[src/rtl/bus_arbiter_pkg.sv]
// Shared types and address-decode helper for the bus arbiter.
// Build option: define BUS_TIMEOUT_EN to bound the ACCESS wait (see bus_arbiter).
package bus_pkg;

  typedef enum logic [1:0] {
    IDLE   = 2'd0,
    ACCESS = 2'd1,
    RESP   = 2'd2,
    ERR    = 2'd3
  } bus_state_e;

  localparam logic [3:0]  DEV_BASE_OFFSET = 4'd2;
  localparam logic [31:0] DEV_ADDR_MASK   = 32'h0FFF_FFFF;

  typedef struct packed {
    logic        valid;
    logic [3:0]  idx;
    logic [31:0] offset;
  } dev_dec_t;

  // Top nibble selects the device (nibbles 0x0/0x1 are unmapped), low 28 bits are the offset.
  function automatic dev_dec_t dev_decode(input logic [31:0] addr, input int unsigned num_device);
    dev_dec_t dec;
    dec.offset = addr & DEV_ADDR_MASK;
    if (addr[31:28] < DEV_BASE_OFFSET) begin
      dec.valid = 1'b0;
      dec.idx   = 4'd0;
    end else begin
      dec.idx   = addr[31:28] - DEV_BASE_OFFSET;
      dec.valid = ({28'd0, dec.idx} < num_device);
    end
    return dec;
  endfunction

endpackage

[src/rtl/bus_arbiter_if.sv]
// Master-side request/response and device-side select/ack signals of the bus arbiter.
interface bus_arbiter_if #(
  parameter int NUM_MASTER = 2,
  parameter int NUM_DEVICE = 14,
  parameter int ADDR_WIDTH = 32,
  parameter int DATA_WIDTH = 32
) ();

  logic [NUM_MASTER-1:0]                 m_req_i;
  logic [NUM_MASTER-1:0]                 m_we_i;
  logic [NUM_MASTER-1:0][ADDR_WIDTH-1:0] m_addr_i;
  logic [NUM_MASTER-1:0][DATA_WIDTH-1:0] m_wdata_i;
  logic [NUM_MASTER-1:0][DATA_WIDTH-1:0] m_rdata_o;
  logic [NUM_MASTER-1:0]                 m_gnt_o;
  logic [NUM_MASTER-1:0]                 m_err_o;

  logic [NUM_DEVICE-1:0]                 d_sel_o;
  logic [ADDR_WIDTH-1:0]                 d_addr_o;
  logic                                  d_we_o;
  logic                                  d_re_o;
  logic [DATA_WIDTH-1:0]                 d_wdata_o;
  logic [NUM_DEVICE-1:0][DATA_WIDTH-1:0] d_rdata_i;
  logic [NUM_DEVICE-1:0]                 d_ack_i;

  modport slave (
    input  m_req_i, m_we_i, m_addr_i, m_wdata_i, d_rdata_i, d_ack_i,
    output m_rdata_o, m_gnt_o, m_err_o, d_sel_o, d_addr_o, d_we_o, d_re_o, d_wdata_o
  );

  modport master (
    output m_req_i, m_we_i, m_addr_i, m_wdata_i, d_rdata_i, d_ack_i,
    input  m_rdata_o, m_gnt_o, m_err_o, d_sel_o, d_addr_o, d_we_o, d_re_o, d_wdata_o
  );

endinterface

[src/rtl/bus_arbiter_rr_arbiter.sv]
// Round-robin request picker: first requester found scanning upward from rr_ptr, wrapping.
module rr_arbiter #(
  parameter int NUM_MASTER = 2,
  parameter int IDX_W      = 1
) (
  input  logic [NUM_MASTER-1:0] req,
  input  logic [IDX_W-1:0]      rr_ptr,
  output logic                  valid,
  output logic [IDX_W-1:0]      index
);

  assign valid = |req;

  // Scan from the farthest candidate back to rr_ptr so the nearest requester wins last.
  always_comb begin
    logic [IDX_W-1:0] cand_s;
    index  = '0;
    cand_s = '0;
    for (int i = NUM_MASTER - 1; i >= 0; i--) begin
      cand_s = IDX_W'((int'(rr_ptr) + i) % NUM_MASTER);
      index  = req[cand_s] ? cand_s : index;
    end
  end

endmodule

[src/rtl/bus_arbiter.sv]
// Multi-master to multi-device bus arbiter with address decode and round-robin fairness.
// Build option: BUS_TIMEOUT_EN turns an unanswered ACCESS into ERR after TIMEOUT_CYCLES.
module bus_arbiter #(
  parameter int NUM_MASTER     = 2,
  parameter int NUM_DEVICE     = 14,
  parameter int ADDR_WIDTH     = 32,
  parameter int DATA_WIDTH     = 32,
  parameter int TIMEOUT_CYCLES = 16
) (
  input  logic          clk_i,
  input  logic          rst_i,
  bus_arbiter_if.slave  bus
);

  import bus_pkg::*;

  localparam int IDX_W = (NUM_MASTER > 1) ? $clog2(NUM_MASTER) : 1;
  localparam int DEV_W = (NUM_DEVICE > 1) ? $clog2(NUM_DEVICE) : 1;
  localparam logic [IDX_W-1:0]      LAST_MST = IDX_W'(NUM_MASTER - 1);
  localparam logic [NUM_MASTER-1:0] MST_ONE  = NUM_MASTER'(1);
  localparam logic [NUM_DEVICE-1:0] DEV_ONE  = NUM_DEVICE'(1);

  bus_state_e                            state_r;
  logic [IDX_W-1:0]                      rr_ptr_r;
  logic [IDX_W-1:0]                      mst_r;
  logic                                  we_r;
  logic [DEV_W-1:0]                      dev_r;
  logic [NUM_MASTER-1:0]                 m_gnt_r;
  logic [NUM_MASTER-1:0]                 m_err_r;
  logic [NUM_MASTER-1:0][DATA_WIDTH-1:0] m_rdata_r;
  logic [NUM_DEVICE-1:0]                 d_sel_r;
  logic [ADDR_WIDTH-1:0]                 d_addr_r;
  logic                                  d_we_r;
  logic                                  d_re_r;
  logic [DATA_WIDTH-1:0]                 d_wdata_r;

`ifdef BUS_TIMEOUT_EN
  localparam int TMO_W = (TIMEOUT_CYCLES > 1) ? $clog2(TIMEOUT_CYCLES) : 1;
  localparam logic [TMO_W-1:0] TMO_LAST = TMO_W'(TIMEOUT_CYCLES - 1);
  logic [TMO_W-1:0] tmo_cnt_r;
`endif

  logic             arb_valid_s;
  logic [IDX_W-1:0] arb_idx_s;
  dev_dec_t         dec_s;

  rr_arbiter #(
    .NUM_MASTER (NUM_MASTER),
    .IDX_W      (IDX_W)
  ) u_rr_arbiter (
    .req    (bus.m_req_i),
    .rr_ptr (rr_ptr_r),
    .valid  (arb_valid_s),
    .index  (arb_idx_s)
  );

  assign dec_s = dev_decode(32'(bus.m_addr_i[arb_idx_s]), NUM_DEVICE);

  // Transaction FSM; every bus output is a register updated alongside the state.
  always_ff @(posedge clk_i or negedge rst_i) begin
    if (!rst_i) begin
      state_r   <= IDLE;
      rr_ptr_r  <= '0;
      mst_r     <= '0;
      we_r      <= 1'b0;
      dev_r     <= '0;
      m_gnt_r   <= '0;
      m_err_r   <= '0;
      m_rdata_r <= '0;
      d_sel_r   <= '0;
      d_addr_r  <= '0;
      d_we_r    <= 1'b0;
      d_re_r    <= 1'b0;
      d_wdata_r <= '0;
`ifdef BUS_TIMEOUT_EN
      tmo_cnt_r <= '0;
`endif
    end else begin
      case (state_r)
        IDLE: begin
          m_gnt_r   <= '0;
          m_err_r   <= '0;
          m_rdata_r <= '0;
          if (arb_valid_s) begin
            mst_r <= arb_idx_s;
            we_r  <= bus.m_we_i[arb_idx_s];
            if (dec_s.valid) begin
              state_r   <= ACCESS;
              dev_r     <= dec_s.idx[DEV_W-1:0];
              d_sel_r   <= DEV_ONE << dec_s.idx;
              d_addr_r  <= ADDR_WIDTH'(dec_s.offset);
              d_we_r    <= bus.m_we_i[arb_idx_s];
              d_re_r    <= !bus.m_we_i[arb_idx_s];
              d_wdata_r <= bus.m_we_i[arb_idx_s] ? bus.m_wdata_i[arb_idx_s] : '0;
`ifdef BUS_TIMEOUT_EN
              tmo_cnt_r <= '0;
`endif
            end else begin
              // Unmapped address: answer straight away with an error, devices stay idle.
              state_r <= ERR;
              m_gnt_r <= MST_ONE << arb_idx_s;
              m_err_r <= MST_ONE << arb_idx_s;
            end
          end else begin
            state_r <= IDLE;
          end
        end

        ACCESS: begin
          if (bus.d_ack_i[dev_r]) begin
            state_r          <= RESP;
            m_gnt_r          <= MST_ONE << mst_r;
            m_rdata_r[mst_r] <= we_r ? '0 : bus.d_rdata_i[dev_r];
            d_sel_r          <= '0;
            d_addr_r         <= '0;
            d_we_r           <= 1'b0;
            d_re_r           <= 1'b0;
            d_wdata_r        <= '0;
          end
`ifdef BUS_TIMEOUT_EN
          else if (tmo_cnt_r == TMO_LAST) begin
            state_r   <= ERR;
            m_gnt_r   <= MST_ONE << mst_r;
            m_err_r   <= MST_ONE << mst_r;
            d_sel_r   <= '0;
            d_addr_r  <= '0;
            d_we_r    <= 1'b0;
            d_re_r    <= 1'b0;
            d_wdata_r <= '0;
          end else begin
            tmo_cnt_r <= tmo_cnt_r + 1'b1;
          end
`else
          else begin
            state_r <= ACCESS;
          end
`endif
        end

        RESP, ERR: begin
          state_r   <= IDLE;
          m_gnt_r   <= '0;
          m_err_r   <= '0;
          m_rdata_r <= '0;
          rr_ptr_r  <= (mst_r == LAST_MST) ? '0 : mst_r + 1'b1;
        end

        default: begin
          state_r   <= IDLE;
          m_gnt_r   <= '0;
          m_err_r   <= '0;
          m_rdata_r <= '0;
          d_sel_r   <= '0;
          d_addr_r  <= '0;
          d_we_r    <= 1'b0;
          d_re_r    <= 1'b0;
          d_wdata_r <= '0;
        end
      endcase
    end
  end

  assign bus.m_gnt_o   = m_gnt_r;
  assign bus.m_err_o   = m_err_r;
  assign bus.m_rdata_o = m_rdata_r;
  assign bus.d_sel_o   = d_sel_r;
  assign bus.d_addr_o  = d_addr_r;
  assign bus.d_we_o    = d_we_r;
  assign bus.d_re_o    = d_re_r;
  assign bus.d_wdata_o = d_wdata_r;

endmodule

[src/flat_wrapper.sv]
// flat-port wrapper written by rule: the top's interface ports become plain ports
module bus_arbiter_flat import bus_pkg::*;
#(
  parameter int NUM_MASTER     = 2,
  parameter int NUM_DEVICE     = 14,
  parameter int ADDR_WIDTH     = 32,
  parameter int DATA_WIDTH     = 32,
  parameter int TIMEOUT_CYCLES = 16
)
  (clk_i, rst_i, bus_m_req_i, bus_m_we_i, bus_m_addr_i, bus_m_wdata_i, bus_d_rdata_i, bus_d_ack_i, bus_m_rdata_o, bus_m_gnt_o, bus_m_err_o, bus_d_sel_o, bus_d_addr_o, bus_d_we_o, bus_d_re_o, bus_d_wdata_o);
  bus_arbiter_if #(.NUM_MASTER(NUM_MASTER), .NUM_DEVICE(NUM_DEVICE), .ADDR_WIDTH(ADDR_WIDTH), .DATA_WIDTH(DATA_WIDTH)) bus_i ();
  input  logic clk_i;
  input  logic rst_i;
  input wire logic [$bits(bus_i.m_req_i)-1:0] bus_m_req_i;
  input wire logic [$bits(bus_i.m_we_i)-1:0] bus_m_we_i;
  input wire logic [$bits(bus_i.m_addr_i)-1:0] bus_m_addr_i;
  input wire logic [$bits(bus_i.m_wdata_i)-1:0] bus_m_wdata_i;
  input wire logic [$bits(bus_i.d_rdata_i)-1:0] bus_d_rdata_i;
  input wire logic [$bits(bus_i.d_ack_i)-1:0] bus_d_ack_i;
  output wire logic [$bits(bus_i.m_rdata_o)-1:0] bus_m_rdata_o;
  output wire logic [$bits(bus_i.m_gnt_o)-1:0] bus_m_gnt_o;
  output wire logic [$bits(bus_i.m_err_o)-1:0] bus_m_err_o;
  output wire logic [$bits(bus_i.d_sel_o)-1:0] bus_d_sel_o;
  output wire logic [$bits(bus_i.d_addr_o)-1:0] bus_d_addr_o;
  output wire logic [$bits(bus_i.d_we_o)-1:0] bus_d_we_o;
  output wire logic [$bits(bus_i.d_re_o)-1:0] bus_d_re_o;
  output wire logic [$bits(bus_i.d_wdata_o)-1:0] bus_d_wdata_o;
  assign bus_i.m_req_i = bus_m_req_i;
  assign bus_i.m_we_i = bus_m_we_i;
  assign bus_i.m_addr_i = bus_m_addr_i;
  assign bus_i.m_wdata_i = bus_m_wdata_i;
  assign bus_i.d_rdata_i = bus_d_rdata_i;
  assign bus_i.d_ack_i = bus_d_ack_i;
  assign bus_m_rdata_o = bus_i.m_rdata_o;
  assign bus_m_gnt_o = bus_i.m_gnt_o;
  assign bus_m_err_o = bus_i.m_err_o;
  assign bus_d_sel_o = bus_i.d_sel_o;
  assign bus_d_addr_o = bus_i.d_addr_o;
  assign bus_d_we_o = bus_i.d_we_o;
  assign bus_d_re_o = bus_i.d_re_o;
  assign bus_d_wdata_o = bus_i.d_wdata_o;
  bus_arbiter #(.NUM_MASTER(NUM_MASTER), .NUM_DEVICE(NUM_DEVICE), .ADDR_WIDTH(ADDR_WIDTH), .DATA_WIDTH(DATA_WIDTH), .TIMEOUT_CYCLES(TIMEOUT_CYCLES)) u_core (.clk_i(clk_i), .rst_i(rst_i), .bus(bus_i));
endmodule
[config.mk]
export PLATFORM = ihp-sg13g2
export DESIGN_NAME = bus_arbiter_flat
export DESIGN_NICKNAME = d
export VERILOG_FILES = /design/src/rtl/bus_arbiter_pkg.sv /design/src/rtl/bus_arbiter_if.sv /design/src/rtl/bus_arbiter_rr_arbiter.sv /design/src/rtl/bus_arbiter.sv /design/src/flat_wrapper.sv
export SDC_FILE = /design/constraint.sdc
export NUM_CORES = 1
export LEC_CHECK = 0
export BUFFER_PORTS_ARGS = -buffer_cell sg13g2_buf_1
export CORE_AREA = 20 20 232 235
export CTS_BUF_LIST = sg13g2_buf_8 sg13g2_buf_16
export DETAILED_ROUTE_END_ITERATION = 8
export DIE_AREA = 0 0 252 255
export GPL_TIMING_DRIVEN = 0
export PLACE_DENSITY = 0.83
export RECOVER_POWER = 50
export REMOVE_ABC_BUFFERS = 1
export SLEW_MARGIN = 0
export SYNTH_ARGS = -nofsm -noshare
export SYNTH_HDL_FRONTEND = slang
export SYNTH_SLANG_ARGS = --single-unit
[constraint.sdc]
create_clock -name clk_i -period 2 [get_ports clk_i]
set_input_delay 0.2 -clock clk_i [delete_from_list [all_inputs] [get_ports clk_i]]
set_output_delay 0.2 -clock clk_i [all_outputs]
set_load 0.01 [all_outputs]
After elaboration in Yosys (flattened, before gate mapping)

Cells that the tools add are included.

Register bits after elaboration: 157
Bits of input ports: 596
Output and inout bits: 148
Word-level logic and storage cells: 97

Shifts and indexed selects: 3
Magnitude comparators: 8
Reductions and logical operators: 11
Muxes and demuxes: 52
Equal/unequal tests: 6
Add/sub/neg operators: 3

Operators with widths:

| cell                   | number |
|---|---|
| $mux W32               | 13 |
| $bmux W32 S4           | 1 |
| $pmux W32 S2           | 2 |
| $pmux W64 S2           | 1 |
| $bwmux W64             | 1 |
| $mux W64               | 1 |
| $mux W14               | 3 |
| $demux W32 S1          | 1 |
| $pmux W14 S2           | 1 |
| $mux W1                | 15 |
| $shl A1 B4 Y14 const A | 1 |
| $mux W2                | 6 |
| $pmux W2 S3            | 2 |
| $lt A1 B2 Y1 const B   | 4 |
| $ne A2 B1 Y1 const B   | 3 |
| $lt A4 B5 Y1 const B   | 1 |
| $mux W5                | 1 |
| $bmux W1 S4            | 1 |
| $eq A2 B2 Y1 const B   | 2 |
| $lt A4 B2 Y1 const B   | 1 |
| $lt A4 B4 Y1 const B   | 1 |
| $pmux W1 S2            | 2 |
| $pmux W2 S2            | 1 |
| $reduce_and A4 Y1      | 1 |
| 13 further kinds       | 17 |

Longest topological paths before layout

Gate-level depths: netlist of the first run.

Depth in word-level cells: 14
Mapped depth: 12
Depth with buffers taken out: 6

Hierarchy

Synthesis of the first run repeated with hierarchy kept, for this count alone.

Cell total of the unflattened synthesis: 1,115
Area total of the unflattened synthesis: 19,811.0 um2

By module, submodules not included:

| module      | cells each | area each (um2) | sequential area each (um2) | instances |
|---|---|---|---|---|
| bus_arbiter | 1,112      | 19,783.8        | 7,495.3                    | 1 |
| rr_arbiter  | 3          | 27.2            | 0.0                        | 1 |

Least setup slack after synthesis of the first run

No wires, ideal clock.

Kind: reg2reg
Start: register u_core.dev_r[1]
End: register u_core.d_sel_r[11] (netlist: u_core.bus.d_sel_o[11])
Arrival: 1.336 ns
Clock period less this slack: 1.454 ns
Stages on the path, launching flop included: 13
Buffers on the path: 6
Setup slack: 0.546 ns
Required time: 1.881 ns
Library setup time: 0.119 ns
Path through: dfrbpq_1 > buf_8 > buf_16 > mux2_1 > mux4_1 > or2_1 > buf_4 > nand3_1 > buf_2 > nand2_2 > buf_8 > buf_16 > mux2_1

Longest elaborated chain between the ends: 4

RTL lines:

| element                            | RTL line           | RTL |
|---|---|---|
| from (decl)                        | bus_arbiter.sv:27  | `logic [DEV_W-1:0] dev_r;` |
| from (signal assigned)             | bus_arbiter.sv:89  | `dev_r <= dec_s.idx[DEV_W-1:0];` |
| $bmux W1 S4                        | bus_arbiter.sv:110 | `if (bus.d_ack_i[dev_r]) begin` |
| $mux W1 (not written as such)      | bus_arbiter.sv:110 |  |
| $ne A2 B1 Y1 (no source line)      | -                  |  |
| $reduce_and A4 Y1 (no source line) | -                  |  |
| to (signal assigned)               | bus_arbiter.sv:90  | `d_sel_r <= DEV_ONE << dec_s.idx;` |
| to (decl)                          | bus_arbiter.sv:31  | `logic [NUM_DEVICE-1:0] d_sel_r;` |

No other way between the ends. The select of a mux whose other input is x is not followed.
A chain may end at the register's enable or synchronous reset.

Worst setup path after layout of the first run

Start: register u_core.dev_r[1]
End: register u_core.m_rdata_r, in the netlist u_core.bus.m_rdata_o[62]

Longest elaborated chain between the ends: 6
Elaborated cells between the ends (all ways): 9
Those cells by class: eq/ne: 1; mux: 8

RTL lines:

| element                         | RTL line           | RTL |
|---|---|---|
| $bmux W32 S4                    | bus_arbiter.sv:113 | `m_rdata_r[mst_r] <= we_r ? '0 : bus.d_rdata_i[dev_r];` |
| $mux W32 (not written as such)  | bus_arbiter.sv:113 |  |
| $mux W32                        | bus_arbiter.sv:113 |  |
| $bwmux W64                      | bus_arbiter.sv:113 |  |
| $mux W64                        | bus_arbiter.sv:110 |  |
| $pmux W64 S2                    | bus_arbiter.sv:79  | `case (state_r)` |
| to (signal, indexed assignment) | bus_arbiter.sv:113 |  |
| to (decl)                       | bus_arbiter.sv:30  | `logic [NUM_MASTER-1:0][DATA_WIDTH-1:0] m_rdata_r;` |

Parallel ways exist; a longest one is shown, timed or not. The select of a mux whose other input is x is not followed.

==> impl_results.md, run 1 <==
- Port Buffers: 739
- Largest family of logic cells by synthesized area: multiplexers
- Compound-gate portion of the synthesized area: 10.3%
- Power per Cell Area: 687 nW/µm²
- Highest-delay cell along the critical path: or3_2
- Reg power frac: 31.8%
- R2R depth: 14
- Global routing's busiest layer: Metal2
- DRC errors left: 0
- Tmin final: 1.97 ns
- DRT iter0 DRCs: 1056
- Final non-filler cell total: 1891
- Simple-gate area share of the yosys netlist: 10.8%
- Worst setup path startpoint: u_core.dev_r[1]
- Die Area: 64300 µm²
- Initial DRT Pass Iterations: 5
- CTS tree: done
- Unique cell type count in the Yosys netlist: 31
- Setup crit end: u_core.bus.m_rdata_o[62]
- CTS clk-pin slew, worst paths: 0.03 ns
- Clock Sinks: 153
- Max-fanout violation count: 1
- R2r endpoint: u_core.bus.m_rdata_o[62]
- Sequential area share after synthesis: 39.0%
- Worst-Margin Slew: 0.445 ns
- DP Wirelength: 66.1 mm
- Grt total ovfl: 0
- Placement Rows: 56
- R2R Setup Slk: 0.03 ns
- Worst Hold Class: in2reg
- Most frequent cells in the layout: buf_1, nand2_1, dfrbpq_1, mux2_1, mux4_1
- WL final: 76.7 mm
- Register bit count reported by yosys: 153
- Bufs and invs on worst path: 8
- Via count: 12300
- Remaining antenna violation count: 0
- CP Capture Type: flop
- Total track usage: 15.0%
- CTS buffer count: 49
- Max incr delay on CP: 0.25 ns
- Status: finished with violations
- Slew Viols, Final: 0
- Peak supply drop: 10.8 mV
- Metal3 wire len: 34.7 mm
- CP arrival: 2.20 ns
- Combinational Power Share: 49.4%
- DR WL Metal4: 6.85 mm
- DP Cell Count: 1799
- Tap cells: 0
- Final Hold Viols: 0
- Commonest non-fill, non-tap cell in the layout: buf_1
- Drt via density: 6.48
- Period utilization: 98.5%
- Max cap viols: 0
- Final setup fails: 0
- Layout overhead on the synthesized area: 40.2%
- Failing checks: max-fanout violations
- GR Util Metal3: 23.9%
- Worst path cell trace: buf_8, buf_8, mux2_1, mux4_1, or2_1, nand3_1, buf_4, buf_1, buf_1, buf_1, or3_2, buf_8, buf_4, o21ai_1
- Worst slew margin: 82.3%
- Metal4 Track Usage GR: 1.92%
- Critical path type: reg2reg
- Area of the core: 44800 µm²
- XOR/XNOR Fraction of Synth Area: 0%
- CP max FO: 8
- Grt Metal2 use: 35.7%
- Layout cell share with drive strength beyond 1: 6.72%
- Leak pwr: 1.33 µW
- Die width: 252 µm
- Wirelength per Cell: 40.6 µm
- Hold Slack: 0.117 ns
- Gate Count Post-Synth: 992
- Final nets: 2481
- Clock Skew: 0.00510 ns
- Worst R2R Start: u_core.dev_r[1]
- Worst-Skew Late Latency: 0.36 ns
- First-pass GRT wire length: 106 mm
- Htree depth: 5
- P_sw: 5740 µW
- Wl on Metal2: 35.1 mm
- Fin Setup TNS: 0 ns
- Critical path depth in cells: 14
- Vias in the first global route: 12100
- Net Sw Frac: 31.1%
- Clk network pwr share: 18.7%
- Largest net degree at the start of global routing: 17
- Initial antenna violation count: 2
- Root buf cell: buf_8
- Internal cell power: 12800 µW
- Die height: 255 µm
- Routability cong.: 0.717
- Synth Cell Area: 19200 µm²
- Ys Warns: 1
- Fin util: 60.1%
- Crit path max-delay family: buffers and inverters
- Highest attainable clock frequency: 507 MHz
- Worst setup SP type: flop
- Multiplexer area fraction after synthesis: 33.5%
- Clk buf depth: 3
- Syn Area/Cell: 19.4 µm²
- Data required, critical path: 2.23 ns
- Initial Util: 42.9%
- Top Ports: 744
==> synth_stat cells <==
master | n | area share [%]
nand2_1 | 194 | 7.3
dfrbpq_1 | 153 | 39
mux2_1 | 149 | 14
mux4_1 | 98 | 19
a21oi_1 | 97 | 4.6
o21ai_1 | 71 | 3.4
buf_1 | 60 | 2.3
nor2_1 | 44 | 1.7
a22oi_1 | 35 | 2.0
buf_2 | 17 | 0.80
buf_4 | 12 | 0.91
inv_1 | 10 | 0.28
buf_16 | 7 | 1.7
nor3_1 | 7 | 0.33
nand2b_1 | 6 | 0.28
nor2b_1 | 4 | 0.19
and2_1 | 3 | 0.14
buf_8 | 3 | 0.37
nand3_1 | 3 | 0.14
nor4_1 | 3 | 0.17
or3_1 | 3 | 0.20
a21o_1 | 2 | 0.13
a21oi_2 | 2 | 0.15
or2_1 | 2 | 0.094
a221oi_1 | 1 | 0.076
and4_1 | 1 | 0.076
inv_2 | 1 | 0.038
nand2_2 | 1 | 0.057
nand3b_1 | 1 | 0.066
nand4_1 | 1 | 0.057
tielo | 1 | 0.038
==> worst min-delay path by stage <==
stage / start / end / slack, ns / cells past startpoint
after floorplan: u_core.dev_r[3] / u_core.dev_r[3] / 0.27 / 2
after global placement: u_core.bus.m_rdata_o[36] / u_core.bus.m_rdata_o[36] / 0.27 / 2
after detailed placement: u_core.bus.m_rdata_o[10] / u_core.bus.m_rdata_o[10] / 0.28 / 2
after CTS: bus_m_addr_i[52] / u_core.bus.d_addr_o[20] / 0.09 / 4
after global routing: bus_m_addr_i[52] / u_core.bus.d_addr_o[20] / 0.09 / 4
final: bus_m_wdata_i[33] / u_core.bus.d_wdata_o[1] / 0.12 / 4
==> cell families after synthesis <==
logic type / count (synthesis)
AO/OA/AOI/OAI: 208
multiplexers: 247
AND/OR/NAND/NOR: 273
flip-flops: 153
other: 1
buffers and inverters: 110
==> metal layers <==
metal,vias up,share of wire (%)
Metal5,-,0.051
Metal4,5,8.9
Metal3,751,45
Metal1,5651,-
Metal2,5846,46
==> worst reg2reg max path, stage by stage (launching register included) <==
cell and delay [ns]:
dfrbpq_2 0.19, buf_8 0.08, buf_8 0.08, mux2_1 0.14
mux4_1 0.19, or2_1 0.12, nand3_1 0.11, buf_4 0.11
buf_1 0.08, buf_1 0.08, buf_1 0.07, or3_2 0.25
buf_8 0.12, buf_4 0.11, o21ai_1 0.09
==> what timing repair did <==
| item | 4_1_cts | 5_1_grt |
|---|---|---|
| setup buffers | 27 | 21 |
| pin swaps | 5 | 9 |
| hold buffers | 0 | 0 |
| resized for setup | 58 | 49 |
| endpoints found under the setup margin | 145 | 96 |
| endpoints found under the hold margin | 0 | 0 |
==> power by group through the flow <==
stage	logic, µW	registers [µW]	clock network [µW]
after global routing	9670	5950	3630
after floorplan	5830	6480	0
after CTS	8700	5880	3480
after detailed placement	8350	5880	0
final	9140	5890	3470
after global placement	7540	6360	0
==> cell type report <==
cell class	instances	area [µm²]
timing repair buffer	938	7270
sequential	153	7500
clock buffer	49	1500
inverter	11	68.9
clock inverter	7	38.1
tie	4	29.0
multi-input combinational	728	10500
antenna	1	5.44
fill	2216	17900
==> through the flow <==
stage,instance area [µm²],power (µW),setup slack (ns)
final,26900,18500,0.0293
after global routing,26900,19300,-0.0532
after CTS,26500,18100,0.00202
after detailed placement,24600,14200,-1.17
after global placement,23400,13900,-4.57
after floorplan,18100,12300,-2.90
==> state kept, by name, indices dropped and copies added, names as in the netlist <==
register and flops:
u_core.bus.d_addr_o 28, u_core.bus.d_re_o 1, u_core.bus.d_sel_o 14, u_core.bus.d_wdata_o 32, u_core.bus.d_we_o 1, u_core.bus.m_err_o 2, u_core.bus.m_gnt_o 2, u_core.bus.m_rdata_o 64
u_core.dev_r 4, u_core.mst_r 1, u_core.rr_ptr_r 1, u_core.state_r 2, u_core.we_r 1
Note: power is estimated with default switching activity, not from simulation.
==> inputs of run 2 (changes only) <==
--- a/config.mk
+++ b/config.mk
@@ -6,12 +6,14 @@
 export NUM_CORES = 1
 export LEC_CHECK = 0
 export BUFFER_PORTS_ARGS = -buffer_cell sg13g2_buf_1
-export CORE_AREA = 20 20 232 235
+export CELL_PAD_IN_SITES_DETAIL_PLACEMENT = 0
+export CELL_PAD_IN_SITES_GLOBAL_PLACEMENT = 1
+export CORE_MARGIN = 20
+export CORE_UTILIZATION = 35
 export CTS_BUF_LIST = sg13g2_buf_8 sg13g2_buf_16
 export DETAILED_ROUTE_END_ITERATION = 8
-export DIE_AREA = 0 0 252 255
 export GPL_TIMING_DRIVEN = 0
-export PLACE_DENSITY = 0.83
+export PLACE_DENSITY = 0.89
 export RECOVER_POWER = 50
 export REMOVE_ABC_BUFFERS = 1
 export SLEW_MARGIN = 0
==> impl_results.md, run 2 (synthesis gave the netlist of run 1 again) <==
- Critical path type: reg2reg
- WL final: 75.8 mm (-1.2%)
- Worst slew margin: 85.0% (+2.8 points)
- Power per Cell Area: 684 nW/µm² (-0.49%)
- Wirelength per Cell: 40.5 µm (-0.15%)
- Layout overhead on the synthesized area: 40.0%
- DRT iter0 DRCs: 613 (-42%)
- CTS buffer count: 49 (unchanged)
- Most frequent cells in the layout: buf_1, nand2_1, dfrbpq_1, mux2_1, mux4_1
- Total track usage: 12.7% (-2.3 points)
- Die Area: 75200 µm² (+17%)
- Drt via density: 6.13 (-5.3%)
- First-pass GRT wire length: 106 mm (+0.67%)
- Hold Slack: 0.0991 ns (-0.0175 ns)
- Vias in the first global route: 12200 (+1.1%)
- Grt total ovfl: 0 (unchanged)
- Initial antenna violation count: 1 (-1)
- Power consumption: 18400 µW (-0.66%)
- Top Ports: 744 (unchanged)
- Area of the core: 53900 µm² (+20%)
- CTS tree: done
- CTS clk-pin slew, worst paths: 0.03 ns (about the same)
- Initial DRT Pass Iterations: 5 (unchanged)
- DR WL Metal4: 3.08 mm (-55%)
- CP max FO: 8 (unchanged)
- Placement Rows: 61 (+8.9%)
- Max reg flops: 64 (unchanged)
- Commonest non-fill, non-tap cell in the layout: buf_1
- Clock Sinks: 153 (unchanged)
- Via count: 11500 (-6.3%)
- Die width: 274 µm (+8.8%)
- Uppermost layer routed: Metal5
- Period utilization: 96.7% (-1.9 points)
- Data required, critical path: 2.25 ns (+0.02 ns)
- DP Wirelength: 66.5 mm (+0.54%)
- Highest attainable clock frequency: 517 MHz (+1.9%)
- Remaining antenna violation count: 0 (unchanged)
- Htree depth: 5 (unchanged)
- Status: finished with violations
- Initial Util: 35.6% (-7.2 points)
- Root buf cell: buf_8
- Worst Hold Class: in2reg
- Worst-Margin Slew: 0.375 ns (-0.0699 ns)
- Leak pwr: 1.87 µW (+41%)
- Clk buf depth: 3 (unchanged)
- Die height: 274 µm (+7.5%)
- Final Hold Viols: 0 (unchanged)
- Max cap viols: 0 (unchanged)
- Port Buffers: 739 (unchanged)
- Hold_buf cts: 0 (unchanged)
- Worst-Skew Late Latency: 0.38 ns (+0.02 ns)
- Max-fanout violation count: 1 (unchanged)
- Slew Viols, Final: 0 (unchanged)
- Antenna Cells: 0 (-1)
- Wl on Metal2: 37.0 mm (+5.5%)
- Final setup fails: 0 (unchanged)
- Failing checks: max-fanout violations
- Layout cell share with drive strength beyond 1: 7.10% (+0.39 points)
- Metal3 wire len: 35.7 mm (+2.9%)
- Routability cong.: 0.698 (-2.7%)
- Largest net degree at the start of global routing: 17 (unchanged)
- Worst setup SP type: flop
- Tmin final: 1.93 ns (-0.0374 ns)
- Peak supply drop: 21.1 mV (+95%)
- Final nets: 2463 (-0.73%)
- CP arrival: 2.18 ns (-0.02 ns)
- CP Capture Type: flop
- Tap cells: 0 (unchanged)
- Clock Skew: 0.0217 ns (+0.0166 ns)
- DRC errors left: 0 (unchanged)
[run 2: power by group]
group,switching (µW),internal [µW]
Clock,1130,2380
Sequential,329,5540
Combinational,4200,4800
Total,5650,12700
[run 2: layout make-up]
class                      instances  area [µm²]
clock buffer                      49        1500
clock inverter                     7        38.1
fill                            3085       27000
inverter                          11        68.9
multi-input combinational        728       10500
sequential                       153        7500
tie                                4        29.0
timing repair buffer             920        7240
[run 2: final timing paths]
check                                              start                  endpoint  slack [ns]  depth (start not counted)
worst min-delay path                   bus_m_wdata_i[33]   u_core.bus.d_wdata_o[1]         0.1                          4
worst max register to register           u_core.dev_r[2]  u_core.bus.m_rdata_o[11]        0.07                         17
min in group asynchronous                          rst_i   u_core.bus.d_wdata_o[5]        0.43                          3
worst min register to register  u_core.bus.m_rdata_o[12]  u_core.bus.m_rdata_o[12]        0.28                          2
max in group asynchronous                          rst_i  u_core.bus.m_rdata_o[20]        0.65                          6
worst max-delay path                     u_core.dev_r[2]  u_core.bus.m_rdata_o[11]        0.07                         17
[run 2: critical path, stage by stage, from the launching register on]
cell and delay (ns):
dfrbpq_2 0.21, buf_8 0.08, buf_8 0.08, buf_16 0.08, nor2b_2 0.11, buf_8 0.08
buf_8 0.08, a221oi_1 0.07, buf_2 0.11, inv_2 0.03, nand3_1 0.09, buf_4 0.12
or3_2 0.19, buf_4 0.10, buf_8 0.08, buf_4 0.09, buf_8 0.09, o21ai_1 0.09
[run 2: repair_timing]
item | 4_1_cts | 5_1_grt
setup buffers | 13 | 9
resized for setup | 106 | 24
setup endpoints to repair | 144 | 102
pin swaps | 4 | 5
cloned | 0 | 0
[run 2: metrics by stage]
step / TNS (ns) / utilization [%] / setup slack, ns / area, µm² / cells
finish: 0 / 49.9 / 0.0667 / 26900 / 1872
global route: -0.0888 / 49.9 / -0.0280 / 26900 / 1872
CTS: 0 / 49.4 / 0.00201 / 26600 / 1863
detailed placement: -169.83 / 45.7 / -1.48 / 24600 / 1798
global placement: -936.63 / 43.5 / -4.73 / 23400 / 1635
floorplan: -374.39 / - / -2.90 / 18100 / 896
[run 2: layer usage]
metal / track usage (%) / up-vias
Metal1: - / 5606
Metal2: 30.0 / 5550
Metal3: 21.3 / 326
Metal4: 0.619 / 2
Metal5: 0 / -
==> inputs of run 3 (changes only) <==
--- a/config.mk
+++ b/config.mk
@@ -6,6 +6,7 @@
 export NUM_CORES = 1
 export LEC_CHECK = 0
 export BUFFER_PORTS_ARGS = -buffer_cell sg13g2_buf_1
+export CAP_MARGIN = 10
 export CELL_PAD_IN_SITES_DETAIL_PLACEMENT = 0
 export CELL_PAD_IN_SITES_GLOBAL_PLACEMENT = 1
 export CORE_MARGIN = 20
@@ -13,6 +14,7 @@
 export CTS_BUF_LIST = sg13g2_buf_8 sg13g2_buf_16
 export DETAILED_ROUTE_END_ITERATION = 8
 export GPL_TIMING_DRIVEN = 0
+export MAX_ROUTING_LAYER = Metal4
 export PLACE_DENSITY = 0.89
 export RECOVER_POWER = 50
 export REMOVE_ABC_BUFFERS = 1
==> impl_results.md, run 3 (synthesis gave the netlist of run 1 again) <==
- Hold endpoint: u_core.bus.d_wdata_o[1]
- DRC errors left: 0 (unchanged)
- Top Ports: 744 (unchanged)
- Net Sw Frac: 30.6% (-0.096 points)
- Antenna Cells: 0 (unchanged)
- Critical path type: reg2reg
- Routability cong.: 0.886 (+27%)
- Slew Viols, Final: 0 (unchanged)
- Die height: 274 µm (unchanged)
- CP max FO: 8 (unchanged)
- Tap cells: 0 (unchanged)
- Bufs and invs on worst path: 5 (-7)
- Worst R2R Start: u_core.dev_r[2]
- Failing checks: max-fanout violations
- Final setup fails: 0 (unchanged)
- Max reg flops: 64 (unchanged)
- R2R depth: 9 (-8)
- Htree depth: 5 (unchanged)
- Via count: 11500 (+0.13%)
- Fin util: 49.9% (about the same)
- WL final: 75.7 mm (about the same)
- Data required, critical path: 2.26 ns (about the same)
- Die Area: 75200 µm² (unchanged)
- Initial DRT Pass Iterations: 5 (unchanged)
- Worst Hold Class: in2reg
- Initial Util: 35.6% (unchanged)
- Die width: 274 µm (unchanged)
- CP Capture Type: flop
- Highest-delay cell along the critical path: mux4_1
- Tmin final: 1.93 ns (-0.000363 ns)
- P_sw: 5630 µW (-0.45%)
- Critical path depth in cells: 9 (-8)
- Clock Skew: 0.0239 ns (+0.00221 ns)
- CTS buffer count: 49 (unchanged)
- Reg power frac: 32.0% (about the same)
- Final nets: 2463 (unchanged)
- Vias in the first global route: 12400 (+1.2%)
- Clk buf depth: 3 (unchanged)
- Clock Sinks: 153 (unchanged)
- Layout overhead on the synthesized area: 40.0% (about the same)
- Status: finished with violations
- Layout cell share with drive strength beyond 1: 7.05% (-0.053 points)
- CTS tree: done
- Worst setup SP type: flop
- Initial antenna violation count: 1 (unchanged)
- Final WS setup: 0.0670 ns (+0.000363 ns)
- Hold Startpoint: bus_m_wdata_i[33]
- Combinational Power Share: 49.0% (about the same)
- R2R Setup Slk: 0.07 ns (about the same)
- R2r endpoint: u_core.bus.m_rdata_o[44]
- Root buf cell: buf_8
- Max cap viols: 0 (unchanged)
- Total track usage: 17.6% (+4.9 points)
- Drt via density: 6.14 (+0.13%)
- Highest attainable clock frequency: 517 MHz (about the same)
- CTS clk-pin slew, worst paths: 0.03 ns (about the same)
- Power per Cell Area: 683 nW/µm² (-0.15%)
- Crit path max-delay family: buffers and inverters
- Grt total ovfl: 0 (unchanged)
- CP arrival: 2.19 ns (about the same)
- Placement Rows: 61 (unchanged)
- Largest net degree at the start of global routing: 17 (unchanged)
- Wirelength per Cell: 40.5 µm (about the same)
- Max incr delay on CP: 0.30 ns (+0.09 ns)
- DRT iter0 DRCs: 572 (-6.7%)
- DP Wirelength: 66.5 mm (unchanged)
- Area of the core: 53900 µm² (unchanged)
- Clk network pwr share: 19.0% (about the same)
- Worst slew margin: 85.3% (+0.26 points)
- Worst path cell trace: buf_1, buf_8, buf_2, buf_1, buf_2, mux4_1, mux2_1, a21oi_1, o21ai_1
- Peak supply drop: 20.9 mV (-0.71%)
- Hold path depth: 4 (unchanged)
- Most frequent cells in the layout: buf_1, nand2_1, dfrbpq_1, mux2_1, mux4_1
- Pre-CTS WS: -1.48 ns (unchanged)
- Leak pwr: 1.87 µW (about the same)
- Worst-Skew Late Latency: 0.38 ns (about the same)
- Hold_buf cts: 0 (unchanged)
- Internal cell power: 12700 µW (about the same)
- Final Hold Viols: 0 (unchanged)
- First-pass GRT wire length: 106 mm (about the same)
- Period utilization: 96.6% (about the same)
- Remaining antenna violation count: 0 (unchanged)
- Worst-Margin Slew: 0.368 ns (-0.00661 ns)
- Port Buffers: 739 (unchanged)
- Commonest non-fill, non-tap cell in the layout: buf_1
- Max-fanout violation count: 1 (unchanged)
## run 3: cell types whose count changed in the layout (fill, tap and decap cells not counted)
cell,before,now
buf_4,15,16
buf_1,849,850
buf_2,33,31
## run 3: final cells by class
type,count,area [µm²]
clock buffers,49,1500
clock inverters,7,38.1
fillers,3084,27000
inverters,11,68.9
multi-input cells,728,10500
flip-flops and latches,153,7500
tie cells,4,29.0
repair buffers,920,7250
## run 3: per-layer routing
metal | global-route usage, % | vias to the layer above | wire (µm) | part of all wire (%)
Metal5 | - | - | 0 | 0
Metal2 | 29.8 | 5562 | 37000 | 49
Metal1 | - | 5608 | - | -
Metal3 | 21.3 | 329 | 35600 | 47
Metal4 | 0.801 | 0 | 3190 | 4.2
## run 3: metrics by stage
step	power, µW	cell area (µm²)	setup TNS (ns)	std cells	hold WS [ns]
final	18400	26900	0	1872	0.0966
after floorplan	12300	18100	-374.39	896	0.271
after CTS	18200	26600	0	1863	0.0883
after global routing	19200	26900	-0.0998	1872	0.0332
after global placement	14100	23400	-936.63	1635	0.270
after detailed placement	14200	24600	-169.83	1798	0.274
## run 3: worst max path at each step
stage                     from                        to
4_1_cts        u_core.rr_ptr_r  u_core.bus.d_wdata_o[16]
3_5_place_dp   u_core.dev_r[2]   u_core.bus.d_addr_o[18]
6_report       u_core.dev_r[2]  u_core.bus.m_rdata_o[44]
5_1_grt        u_core.dev_r[0]  u_core.bus.m_rdata_o[56]
2_1_floorplan  u_core.dev_r[2]    u_core.bus.d_addr_o[0]
3_3_place_gp   u_core.dev_r[2]   u_core.bus.d_addr_o[18]
## run 3: repair_timing
action,in CTS,in global routing
setup buffers,13,9
gates resized for setup,106,24
endpoints found under the setup margin,144,102
pin swaps,4,5
## run 3: power groups by stage
| stage | sequential, µW | clock, µW | combinational, µW |
|---|---|---|---|
| 2_1_floorplan | 6480 | 0 | 5830 |
| 3_3_place_gp | 6380 | 0 | 7710 |
| 3_5_place_dp | 5920 | 0 | 8320 |
| 4_1_cts | 5870 | 3520 | 8790 |
| 5_1_grt | 5930 | 3690 | 9580 |
| 6_report | 5870 | 3500 | 8990 |
## run 3: worst reg2reg max path, delay by kind of cell (launching register included)
kind	cells	stage delay (ns)
compound gates	2	0.26
mux	2	0.42
buf+inv	5	0.93
flops	1	0.22
